File: src/rtl/detection_collector.sv
// Detection collector: buffers passing classifier windows per frame in a
// first-word-fall-through FIFO and hands them to the OS side with valid/ready.
module detection_collector #(
  parameter int DATA_WIDTH_12 = 12,
  parameter int FIFO_DEPTH    = 16,
  parameter int COUNT_WIDTH   = 8
) (
  input  logic                     clk_os,
  input  logic                     reset_os,
  input  logic                     frame_start,
  input  logic                     frame_end,
  input  logic                     cand_valid,
  input  logic                     candidate,
  input  logic [DATA_WIDTH_12-1:0] scale_xcoord,
  input  logic [DATA_WIDTH_12-1:0] scale_ycoord,
  input  logic                     det_ready,
  output logic                     det_valid,
  output logic [DATA_WIDTH_12-1:0] det_xcoord,
  output logic [DATA_WIDTH_12-1:0] det_ycoord,
  output logic [COUNT_WIDTH-1:0]   det_count,
  output logic                     overflow,
  output logic                     busy,
  output logic                     frame_done
);

  localparam int PTR_W = $clog2(FIFO_DEPTH);
  localparam int OCC_W = $clog2(FIFO_DEPTH) + 1;
  localparam int ENT_W = 2 * DATA_WIDTH_12;
  localparam logic [OCC_W-1:0]       FULL_OCC  = OCC_W'(FIFO_DEPTH);
  localparam logic [COUNT_WIDTH-1:0] COUNT_MAX = '1;

  typedef enum logic [1:0] {
    S_IDLE,
    S_COLLECT,
    S_DRAIN,
    S_DONE
  } state_t;

  state_t r_state;
  state_t w_state_next;

  logic [ENT_W-1:0] r_mem [FIFO_DEPTH];
  logic [PTR_W-1:0] r_wr_ptr;
  logic [PTR_W-1:0] r_rd_ptr;
  logic [OCC_W-1:0] r_occ;
  logic [OCC_W-1:0] w_occ_next;
  logic [COUNT_WIDTH-1:0] r_det_count;
  logic             r_overflow;

  logic             w_cand;
  logic             w_empty;
  logic             w_full;
  logic             w_push_req;
  logic             w_push;
  logic             w_pop;
  logic             w_drop;
  logic [PTR_W-1:0] w_wr_addr;
  logic [ENT_W-1:0] w_head;

  assign w_cand  = cand_valid & candidate;
  assign w_empty = (r_occ == '0);
  assign w_full  = (r_occ == FULL_OCC);

  // A frame_start flushes the FIFO this cycle, so no handshake can retire an
  // entry and a coincident candidate always lands in the emptied buffer.
  assign w_pop      = ~w_empty & det_ready & ~frame_start;
  assign w_push_req = w_cand & (frame_start | (r_state == S_COLLECT));
  assign w_push     = frame_start ? w_cand : (w_push_req & (~w_full | w_pop));
  assign w_drop     = ~frame_start & w_push_req & w_full & ~w_pop;
  assign w_wr_addr  = frame_start ? '0 : r_wr_ptr;

  always_comb begin
    w_occ_next = r_occ;
    if (frame_start) begin
      w_occ_next = w_push ? OCC_W'(1) : '0;
    end else if (w_push && !w_pop) begin
      w_occ_next = r_occ + 1'b1;
    end else if (!w_push && w_pop) begin
      w_occ_next = r_occ - 1'b1;
    end
  end

  // DRAIN closes on the cycle that retires the last entry, so frame_done
  // follows the final pop by exactly one cycle.
  always_comb begin
    w_state_next = r_state;
    if (frame_start) begin
      w_state_next = S_COLLECT;
    end else begin
      case (r_state)
        S_IDLE:    w_state_next = S_IDLE;
        S_COLLECT: if (frame_end) w_state_next = S_DRAIN;
        S_DRAIN:   if (w_occ_next == '0) w_state_next = S_DONE;
        S_DONE:    w_state_next = S_IDLE;
        default:   w_state_next = S_IDLE;
      endcase
    end
  end

  always_ff @(posedge clk_os) begin
    if (!reset_os) begin
      r_state     <= S_IDLE;
      r_wr_ptr    <= '0;
      r_rd_ptr    <= '0;
      r_occ       <= '0;
      r_det_count <= '0;
      r_overflow  <= 1'b0;
    end else begin
      r_state <= w_state_next;
      r_occ   <= w_occ_next;
      if (frame_start) begin
        r_rd_ptr    <= '0;
        r_wr_ptr    <= w_push ? PTR_W'(1) : '0;
        r_det_count <= w_push ? COUNT_WIDTH'(1) : '0;
        r_overflow  <= 1'b0;
      end else begin
        if (w_push) r_wr_ptr <= r_wr_ptr + 1'b1;
        if (w_pop)  r_rd_ptr <= r_rd_ptr + 1'b1;
        if (w_push && (r_det_count != COUNT_MAX)) r_det_count <= r_det_count + 1'b1;
        if (w_drop) r_overflow <= 1'b1;
      end
    end
  end

  // Storage carries no reset; occupancy alone decides what is visible.
  always_ff @(posedge clk_os) begin
    if (w_push) r_mem[w_wr_addr] <= {scale_xcoord, scale_ycoord};
  end

  assign w_head     = r_mem[r_rd_ptr];
  assign det_valid  = ~w_empty;
  assign det_xcoord = w_empty ? '0 : w_head[ENT_W-1:DATA_WIDTH_12];
  assign det_ycoord = w_empty ? '0 : w_head[DATA_WIDTH_12-1:0];
  assign det_count  = r_det_count;
  assign overflow   = r_overflow;
  assign busy       = (r_state == S_COLLECT) || (r_state == S_DRAIN);
  assign frame_done = (r_state == S_DONE);

endmodule

File: config.mk
export PLATFORM = ihp-sg13g2
export DESIGN_NAME = detection_collector
export DESIGN_NICKNAME = d
export VERILOG_FILES = /design/src/rtl/detection_collector.sv
export SDC_FILE = /design/constraint.sdc
export NUM_CORES = 1
export LEC_CHECK = 0
export BUFFER_PORTS_ARGS = -buffer_cell sg13g2_buf_2
export CAP_MARGIN = 40
export CORE_UTILIZATION = 46
export CTS_CLUSTER_DIAMETER = 200
export CTS_CLUSTER_SIZE = 7
export DETAILED_ROUTE_END_ITERATION = 12
export GPL_ROUTABILITY_DRIVEN = 0
export PLACE_DENSITY_LB_ADDON = 0.05
export SYNTH_ARGS = -nofsm -noshare
export SYNTH_HDL_FRONTEND = slang
export SYNTH_SLANG_ARGS = --single-unit
File: constraint.sdc
create_clock -name clk_os -period 3.4 [get_ports clk_os]
set_clock_uncertainty 0.2 [all_clocks]
set_input_delay 0.17 -clock clk_os [delete_from_list [all_inputs] [get_ports clk_os]]
set_output_delay 0.17 -clock clk_os [all_outputs]
set_load 0.02 [all_outputs]
==> results.sh, run 1 <==
export IMPL_via_count=10959
export IMPL_period_needed_ps=2470
export IMPL_use_metal2=0.201
export IMPL_tap_cells=0
export IMPL_vdd_drop_max_v=0.00930
export IMPL_die_x_um=312
export IMPL_synth_top_area_frac=0.572
export IMPL_placed_area_um2=38400
export IMPL_fin_ws_ps=927
export IMPL_grt_pass1_vias=12270
export IMPL_io_buffers=66
export IMPL_die_h_um=312
export IMPL_setup_viol=0
export IMPL_combPwrFrac=0.036
export IMPL_drt_wl_total_um=63200
export IMPL_maxSlewViolCount=0
export IMPL_hold_path_startpoint="candidate"
export IMPL_synth_area_leaders="dfrbpq_1, mux2_1, mux4_1"
export IMPL_core_area_um2=75200
export IMPL_place_worst_setup_slack_ps=887
export IMPL_ios=67
export IMPL_first_iter_violations=465
export IMPL_cts_sinks=412
export IMPL_nets=1906
export IMPL_synth_distinct_cells=36
export IMPL_drc=0
export IMPL_start_util=0.469
export IMPL_period_share=0.727
export IMPL_ys_flop_type="dfrbpq_1"
export IMPL_cts_root_buf="buf_8"
export IMPL_synth_commonest_cells="dfrbpq_1, mux2_1, mux4_1"
export IMPL_netlist_instances=1278
export IMPL_grt_max_degree=17
export IMPL_worstPathRequired_ps=3030
export IMPL_cts_made_buffers=76
export IMPL_drive_gt1_frac=0.0889
export IMPL_crit_path_end_kind="primary output"
export IMPL_ys_warn_count=1
export IMPL_p_seq_frac=0.553
export IMPL_top_usage_layer="Metal2"
export IMPL_clk_latency_ps=400
export IMPL_grt_ovfl_total=0
export IMPL_syn_area_per_cell_um2=27.6
export IMPL_cts_buffer_depth=3
export IMPL_hpwlAfterDp_um=45600
export IMPL_drv_cap=0
export IMPL_rsz0062_at_grt="no"
export IMPL_place_inst=1765
export IMPL_ff2ff_setup_slack_ps=1030
export IMPL_intPower_mw=10.4
export IMPL_outcome="complete, but fails checks"
export IMPL_seq_area_frac_synth=0.572
export IMPL_worstMarginPinSlew_ps=801
export IMPL_drv_fanout=1
export IMPL_use_metal4=0
export IMPL_worstHoldEndpoint="overflow"
export IMPL_final_antenna_net_count=0
export IMPL_vias_per_cell=5.83
export IMPL_drt_pass1_iterations=5
export IMPL_yosys_register_bits=412
export IMPL_worst_hold_path_num_cells=5
export IMPL_violations="fanout limit"
export IMPL_reg2reg_depth=6
export IMPL_critPathArrivalTime_ps=2100
export IMPL_reg2reg_from="r_state[1]"
export IMPL_grt_pass1_wl_um=94600
export IMPL_setup_worst_path_class="flip-flop to primary output"
export IMPL_metal3_usage=0.144
export IMPL_yosysMostFrequentCell="dfrbpq_1"
export IMPL_synthesis_area_um2=35300
export IMPL_area_delta_synth_final_pct=20.6
export IMPL_cp_max_fo=7
export IMPL_p_leak_nw=2350
export IMPL_yosysTopAreaCell="dfrbpq_1"
export IMPL_p_sw_mw=1.81
export IMPL_fillers=3680
export IMPL_antenna_found_initial=0
export IMPL_hold_viol=0
export IMPL_path_clk_slew_ps=20
export IMPL_hp_class="input pin to flip-flop"
export IMPL_dieArea_um2=97300
export IMPL_design_area_um2=42600
export IMPL_cts_resized_gates=0
export IMPL_power_density_nw_per_um2=286
export IMPL_max_freq_mhz=404
export IMPL_grt_usage=0.0850
export IMPL_r2r_end="r_mem[3][16]"
export IMPL_switching_share=0.149
export IMPL_cp_start_kind="flip-flop"
export IMPL_avgRoutedWirePerCell_um=33.7
export IMPL_relSlewSlack=0.680
export IMPL_stdcell_count=1879
export IMPL_clock_power_share=0.411
export IMPL_tns_ps=0
export IMPL_htree_levels=4
export IMPL_insertedDiodeCount=0
export IMPL_tritoncts="done"
export IMPL_num_rows=72
==> stage by stage <==
step | utilization | hold WS (ps) | total power [mW]
after floorplan | - | 56.5 | 7.08
after global placement | 0.510 | 86.2 | 7.19
after detailed placement | 0.510 | 98.9 | 7.19
after CTS | 0.566 | 0.646 | 12.2
after global routing | 0.566 | 59.1 | 12.5
final | 0.566 | 36.3 | 12.2
==> power groups by stage <==
stage	clock network, mW	registers [mW]	logic, mW
2_1_floorplan	0	6.76	0.319
3_3_place_gp	0	6.78	0.411
3_5_place_dp	0	6.78	0.411
4_1_cts	5.05	6.73	0.437
5_1_grt	5.25	6.73	0.483
6_report	5.00	6.73	0.438
==> per-layer routing <==
layer / vias up / wire length [µm]
Metal5: - / 0
Metal4: 0 / 696
Metal3: 79 / 29500
Metal2: 5004 / 33100
Metal1: 5876 / -
==> how the worst max path moves through the flow <==
stage / to / depth (start not counted) / startpoint / slack (ps)
final: det_xcoord[0] / 9 / flip-flop / 930
after detailed placement: r_mem[3][18] / 7 / candidate / 890
after floorplan: r_mem[9][10] / 11 / r_state[1] / 1750
after CTS: det_xcoord[11] / 9 / flip-flop / 820
after global placement: r_mem[3][18] / 7 / cand_valid / 950
after global routing: det_xcoord[0] / 9 / flip-flop / 700
==> sequential cells by signal, indices dropped and copies added, names as in the netlist, named ones only <==
signal,count
r_mem,384
det_count,8
r_occ,5
r_rd_ptr,4
r_wr_ptr,4
r_state,2
overflow,1
==> cell type report <==
cell class,count,area [µm²],area share
Clock buffer,81,3650,0.0858
Clock inverter,1,5.44,0.000128
Inverter,12,65.3,0.00153
Multi-Input combinational cell,699,13300,0.313
Sequential cell,412,20200,0.474
Tie cell,412,2990,0.0703
Timing Repair Buffer,262,2350,0.0552
==> kinds of logic after synthesis <==
logic type | Yosys count | synth area share
simple gates | 142 | 0.0370
compound gates | 38 | 0.0103
buf+inv | 166 | 0.0505
other cells | 1 | 0.000206
mux | 505 | 0.324
flops | 412 | 0.572
xor+xnor | 14 | 0.00576
==> critical path: stages (launching register included) <==
cell and delay, ps:
dfrbpq_1 290, buf_1 240, buf_1 280, buf_1 290
mux4_1 160, nand2b_1 60, a21oi_1 100, a21oi_1 60
nor2_1 90, buf_2 130
==> placed cells by master, fill, tap and decap left out, types with 2 or more instances in the layout <==
cell type,count
mux4_1,114
nor4_1,7
nand4_1,5
xor2_1,4
nor4_2,3
or2_1,2
nor3_1,9
xnor2_1,10
nand2_1,22
buf_2,75
nor2_1,31
a221oi_1,2
dlygate4sd3_1,32
a21oi_1,29
nand3b_1,3
o21ai_1,5
a21o_1,2
nor2b_1,3
mux2_1,391
nand2b_1,13
buf_16,80
inv_1,13
nand3_1,10
buf_4,3
dfrbpq_1,412
and4_1,2
buf_1,152
nor2_2,2
tiehi,412
and2_1,24
==> what timing repair did <==
action,4_1_cts,5_1_grt
hold endpoints to repair,290,0
hold buffers,32,0
setup buffers,0,0
Power figures use the tool's default switching activity.
==> run 2: changes to the inputs <==
--- a/config.mk
+++ b/config.mk
@@ -5,6 +5,7 @@
 export SDC_FILE = /design/constraint.sdc
 export NUM_CORES = 1
 export LEC_CHECK = 0
+export ABC_AREA = 1
 export BUFFER_PORTS_ARGS = -buffer_cell sg13g2_buf_2
 export CAP_MARGIN = 40
 export CORE_UTILIZATION = 46
==> constraint.sdc (replaced) <==
create_clock -name clk_os -period 2.4 [get_ports clk_os]
set_clock_uncertainty 0.2 [all_clocks]
set_input_delay 0.12 -clock clk_os [delete_from_list [all_inputs] [get_ports clk_os]]
set_output_delay 0.12 -clock clk_os [all_outputs]
set_load 0.02 [all_outputs]
==> run 2 against run 1 <==
The run still ends with fanout limit unresolved. Largest cell class unchanged. Wire length increased by 24%. Register-to-register slack worse by 650 ps. Non-clock buffer count rose by 156. Largest power group unchanged. Combinational power rose by 59%. Synthesized area is 2.6% higher. First-iteration DRC count increased by 75%. Synthesized cell count is 79% higher. Worst setup slack got worse by 760 ps.
==> results.sh, run 2 <==
export IMPL_outcome="complete, but fails checks"
export IMPL_violations="fanout limit"
export IMPL_core_area_um2=77200
export IMPL_path_clk_slew_ps=20
export IMPL_vdd_drop_max_v=0.0116
export IMPL_antenna_found_initial=0
export IMPL_drive_gt1_frac=0.0767
export IMPL_syn_area_per_cell_um2=15.8
export IMPL_netlist_instances=2286
export IMPL_num_rows=73
export IMPL_grt_pass1_wl_um=120000
export IMPL_drt_pass1_iterations=5
export IMPL_regArea_um2=20200
export IMPL_cts_buffer_depth=3
export IMPL_crit_top_cell="buf_1"
export IMPL_synth_comb_area_leader="compound AO/OA/AOI/OAI gates"
export IMPL_multi_input_area_um2=12900
export IMPL_largest_register="r_mem"
export IMPL_place_inst=2871
export IMPL_hpwlAfterDp_um=58500
export IMPL_via_count=16950
export IMPL_wl_metal4_um=1940
export IMPL_critPathBufInv=5
export IMPL_die_h_um=316
export IMPL_tap_cells=0
export IMPL_setup_viol=0
export IMPL_relSlewSlack=0.821
export IMPL_stdcell_count=2985
export IMPL_ys_flop_type="dfrbpq_1"
export IMPL_yosysMostFrequentCell="o21ai_1"
export IMPL_cp_slowest_cell="buf_1"
export IMPL_max_freq_mhz=448
export IMPL_synth_mux_area_frac=0
export IMPL_cpPeakStageDelay_ps=220
export IMPL_hold_viol=0
export IMPL_insertedDiodeCount=0
export IMPL_synthesis_area_um2=36200
export IMPL_p_seq_frac=0.551
export IMPL_dieArea_um2=99600
export IMPL_design_area_um2=44600
export IMPL_vias_per_cell=5.68
export IMPL_ios=67
export IMPL_fin_util=0.577
export IMPL_synth_area_leaders="dfrbpq_1, o21ai_1, nand2_1"
export IMPL_layout_common_cells="o21ai_1, dfrbpq_1, tiehi"
export IMPL_synth_commonest_cells="o21ai_1, dfrbpq_1, nand2_1"
export IMPL_metal3WireLength_um=35300
export IMPL_yosys_register_bits=412
export IMPL_nets=3012
export IMPL_setup_worst_path_class="flip-flop to primary output"
export IMPL_power_density_nw_per_um2=394
export IMPL_drc=0
export IMPL_placed_area_um2=40400
export IMPL_synthSimpleGateAreaFrac=0.126
export IMPL_cts_sinks=412
export IMPL_cp_start_kind="flip-flop"
export IMPL_avgRoutedWirePerCell_um=26.3
export IMPL_drv_cap=0
export IMPL_first_iter_violations=814
export IMPL_fillers=4217
export IMPL_p_sw_mw=2.81
export IMPL_grt_max_degree=17
export IMPL_drv_fanout=1
export IMPL_maxSlewViolCount=0
export IMPL_grt_usage=0.104
export IMPL_ys_warn_count=1
export IMPL_critPathArrivalTime_ps=1910
export IMPL_wl_metal2_um=41300
export IMPL_die_x_um=316
export IMPL_cts_made_buffers=76
export IMPL_synth_compound_area_share=0.230
export IMPL_largest_reg_flops=384
export IMPL_area_delta_synth_final_pct=23.1
export IMPL_cts_setup_buffers=0
export IMPL_switching_share=0.160
export IMPL_clock_power_share=0.410
export IMPL_grt_pass1_vias=17113
export IMPL_topRoutingLayerUsed="Metal4"
export IMPL_grt_ovfl_total=0
export IMPL_synth_top_area_frac=0.558
export IMPL_cts_root_buf="buf_16"
export IMPL_drt_wl_total_um=78600
export IMPL_crit_path_end_kind="primary output"
export IMPL_period_share=0.930
export IMPL_seq_area_frac_synth=0.558
export IMPL_yosysTopAreaCell="dfrbpq_1"
export IMPL_cp_cell_sequence="buf_8, buf_1, buf_1, buf_1, a21o_1, a21oi_1, o21ai_1, nand3_1, a21oi_1, buf_2"
export IMPL_cp_max_fo=8
export IMPL_start_util=0.469
export IMPL_clk_latency_ps=310
export IMPL_synth_xor_area_share=0.000401
export IMPL_worstMarginPinSlew_ps=448
export IMPL_io_buffers=66
export IMPL_hp_class="input pin to flip-flop"
export IMPL_intPower_mw=14.7
export IMPL_crit_family="buffers and inverters"
export IMPL_htree_levels=4
export IMPL_rsz0062_at_grt="no"
export IMPL_synth_distinct_cells=30
export IMPL_tns_ps=0
export IMPL_final_antenna_net_count=0
export IMPL_worstPathRequired_ps=2080
export IMPL_p_leak_nw=2280
export IMPL_tritoncts="done"
export IMPL_hold_slack_ps=80.8
export IMPL_combPwrFrac=0.040
export IMPL_period_needed_ps=2230
export IMPL_layout_commonest_cell="o21ai_1"
## run 2: cell types whose count changed after synthesis, moves of 39 or more
cell     change
o21ai_1    +578
mux2_1     -391
a21o_1      +70
inv_1      +174
nand2_1    +385
a21oi_1    +191
mux4_1     -114
nand3_1     +76
buf_1       +39
## run 2: worst paths after layout
| path | start | endpoint | slack (ps) | cells after the start |
|---|---|---|---|---|
| min reg2reg | r_mem[14][19] | r_mem[14][19] | 90 | 2 |
| max reg2reg | r_state[1] | r_mem[13][2] | 380 | 10 |
| min | candidate | r_wr_ptr[3] | 80 | 6 |
| max | flip-flop | det_ycoord[3] | 170 | 10 |
## run 2: layer usage
layer | vias up | global-route usage
Metal5 | - | 0
Metal4 | 0 | 0.00167
Metal3 | 264 | 0.170
Metal2 | 7750 | 0.250
Metal1 | 8936 | -
## run 2: cell families (layout without fill, tap and decap cells)
| group | after synthesis | after routing |
|---|---|---|
| AOI/OAI and AO/OA | 884 | 884 |
| xor gates and xnor gates | 1 | 1 |
| buffers and inverters | 403 | 691 |
| DFF | 412 | 412 |
| other | 1 | 412 |
| and+or+nand+nor | 585 | 585 |
## run 2: worst register-to-register path, stage delays in order, from the launching register on
cell      delay (ps)
dfrbpq_1         190
inv_4             30
nand2_1           70
nor2_1           110
nand2_2          170
nand2_2          100
buf_1            160
nand3_1          410
buf_4            210
buf_2            130
o21ai_1          100
## run 2: area by class of cell
class                           instances  area share
Multi-Input combinational cell       1470       0.290
Timing Repair Buffer                  418      0.0837
Sequential cell                       412       0.453
Inverter                              191      0.0237
Clock inverter                          1    0.000122
Tie cell                              412      0.0671
Clock buffer                           81      0.0825
## run 2: what timing repair did
item | CTS | global route
hold buffers | 32 | 0
resized for setup | 0 | 2
hold endpoints to repair | 142 | 0
endpoints found under the setup margin | 0 | 4
## run 2: stage by stage
| step | total power, mW | setup WS (ps) |
|---|---|---|
| after detailed placement | 10.4 | 357 |
| final | 17.5 | 167 |
| after floorplan | 10.2 | 880 |
| after CTS | 17.6 | 73.5 |
| after global routing | 18.0 | 1.41 |
| after global placement | 10.4 | 389 |
## run 2: power groups by stage
stage	sequential, mW	combinational (mW)	clock (mW)
2_1_floorplan	9.70	0.465	0
5_1_grt	9.67	0.793	7.52
6_report	9.66	0.698	7.19
4_1_cts	9.66	0.692	7.24
3_3_place_gp	9.72	0.648	0
3_5_place_dp	9.73	0.657	0
==> run 3: changes to the inputs <==
--- a/config.mk
+++ b/config.mk
@@ -14,6 +14,8 @@
 export DETAILED_ROUTE_END_ITERATION = 12
 export GPL_ROUTABILITY_DRIVEN = 0
 export PLACE_DENSITY_LB_ADDON = 0.05
+export RECOVER_POWER = 25
+export SKIP_CTS_REPAIR_TIMING = 1
 export SYNTH_ARGS = -nofsm -noshare
 export SYNTH_HDL_FRONTEND = slang
 export SYNTH_SLANG_ARGS = --single-unit
==> run 3 against run 2 <==
Die area did not move. Combinational power fell by 0.6%. Sequential share of layout area rose by 0.13 points. Sequential power barely moved. Critical path depth fell by 2. Global-route usage barely moved. Cell area fell by 0.29%. Power barely moved. Maximum frequency barely moved. The run ends with hold timing, fanout limit unresolved.
==> results.sh, run 3 (same netlist as run 2, synthesis figures left out) <==
export IMPL_area_delta_synth_final_pct=22.7
export IMPL_crit_path_end_kind="primary output"
export IMPL_drt_pass1_iterations=5
export IMPL_drv_fanout=1
export IMPL_switching_share=0.160
export IMPL_nets=3011
export IMPL_grt_max_degree=17
export IMPL_grt_pass1_vias=16972
export IMPL_cp_start_kind="flip-flop"
export IMPL_fin_util=0.575
export IMPL_p_leak_nw=2290
export IMPL_htree_levels=4
export IMPL_clk_latency_ps=310
export IMPL_hpwlAfterDp_um=58500
export IMPL_cp_max_fo=8
export IMPL_hp_class="input pin to flip-flop"
export IMPL_via_count=16962
export IMPL_wl_metal4_um=2080
export IMPL_num_rows=73
export IMPL_tap_cells=0
export IMPL_setup_viol=0
export IMPL_drc=0
export IMPL_hold_viol=1
export IMPL_cts_made_buffers=76
export IMPL_largest_reg_flops=384
export IMPL_relSlewSlack=0.788
export IMPL_tritoncts="done"
export IMPL_largest_register="r_mem"
export IMPL_worstPathRequired_ps=2080
export IMPL_metal3WireLength_um=35400
export IMPL_layout_common_cells="o21ai_1, nand2_1, dfrbpq_1, tiehi, buf_1"
export IMPL_io_buffers=66
export IMPL_drt_wl_total_um=78600
export IMPL_grt_ovfl_total=0
export IMPL_vias_per_cell=5.68
export IMPL_period_needed_ps=2230
export IMPL_wl_metal2_um=41100
export IMPL_cts_root_buf="buf_16"
export IMPL_ios=67
export IMPL_final_antenna_net_count=0
export IMPL_place_worst_setup_slack_ps=357
export IMPL_p_seq_frac=0.551
export IMPL_p_sw_mw=2.81
export IMPL_worstMarginPinSlew_ps=533
export IMPL_grt_pass1_wl_um=120000
export IMPL_die_x_um=316
export IMPL_setup_worst_path_class="flip-flop to primary output"
export IMPL_die_h_um=316
export IMPL_outcome="complete, but fails checks"
export IMPL_drive_gt1_frac=0.0660
export IMPL_fillers=4234
export IMPL_tns_ps=0
export IMPL_power_density_nw_per_um2=395
export IMPL_dieArea_um2=99600
export IMPL_core_area_um2=77200
export IMPL_start_util=0.469
export IMPL_layout_commonest_cell="o21ai_1"
export IMPL_combPwrFrac=0.040
export IMPL_clock_power_share=0.410
export IMPL_avgRoutedWirePerCell_um=26.3
export IMPL_drv_cap=0
export IMPL_intPower_mw=14.7
export IMPL_max_freq_mhz=448
export IMPL_period_share=0.930
export IMPL_fin_ws_ps=168
export IMPL_maxSlewViolCount=0
export IMPL_insertedDiodeCount=0
export IMPL_cts_sinks=412
export IMPL_vdd_drop_max_v=0.0116
export IMPL_antenna_found_initial=0
export IMPL_critPathArrivalTime_ps=1910
export IMPL_rsz0062_at_grt="no"
export IMPL_first_iter_violations=820
export IMPL_grt_usage=0.103
export IMPL_cts_buffer_depth=3
export IMPL_violations="hold timing, fanout limit"
export IMPL_path_clk_slew_ps=20
export IMPL_hold_slack_ps=-0.635
==> run 3: layer usage <==
layer   up-vias  share of wire  GRT usage
Metal5        -              0          0
Metal4        0          0.026    0.00167
Metal3      264           0.45      0.169
Metal2     7768           0.52      0.249
Metal1     8930              -          -
==> run 3: final cells by class <==
type / count / area [µm²] / share of cell area
tie: 412 / 2990 / 0.0673
clock buffer: 81 / 3670 / 0.0827
inverter: 191 / 1050 / 0.0236
timing repair buffer: 417 / 3640 / 0.0820
clock inverter: 1 / 5.44 / 0.000123
multi-input combinational: 1470 / 12900 / 0.290
sequential: 412 / 20200 / 0.454
==> run 3: through the flow <==
| stage | power, mW | std cells | area (µm²) |
|---|---|---|---|
| 2_1_floorplan | 10.2 | 2697 | 39200 |
| 3_3_place_gp | 10.4 | 2871 | 40400 |
| 4_1_cts | 17.6 | 2953 | 44000 |
| 6_report | 17.5 | 2984 | 44400 |
| 3_5_place_dp | 10.4 | 2871 | 40400 |
| 5_1_grt | 18.0 | 2984 | 44400 |
==> run 3: path summary, 6_finish.rpt <==
| path | start | to | slack, ps | depth (start not counted) |
|---|---|---|---|---|
| max | flip-flop | det_xcoord[4] | 170 | 8 |
| min | candidate | r_occ[0] | -0.6 | 4 |
| max reg2reg | r_occ[2] | r_mem[6][10] | 210 | 11 |
| min reg2reg | r_mem[14][19] | r_mem[14][19] | 90 | 2 |
==> run 3: critical path, cell delays in order (launching register included) <==
cell      delay [ps]
dfrbpq_1         190
inv_1            250
buf_2            230
buf_1            190
a21oi_1          110
o21ai_1          120
nand3_1          130
a21oi_1          180
buf_2            170
==> run 3: power groups by stage <==
stage | logic, mW | registers (mW) | clock network (mW)
final | 0.694 | 9.66 | 7.18
after global routing | 0.790 | 9.67 | 7.52
after CTS | 0.662 | 9.66 | 7.24
after detailed placement | 0.657 | 9.73 | 0
after global placement | 0.648 | 9.72 | 0
after floorplan | 0.465 | 9.70 | 0
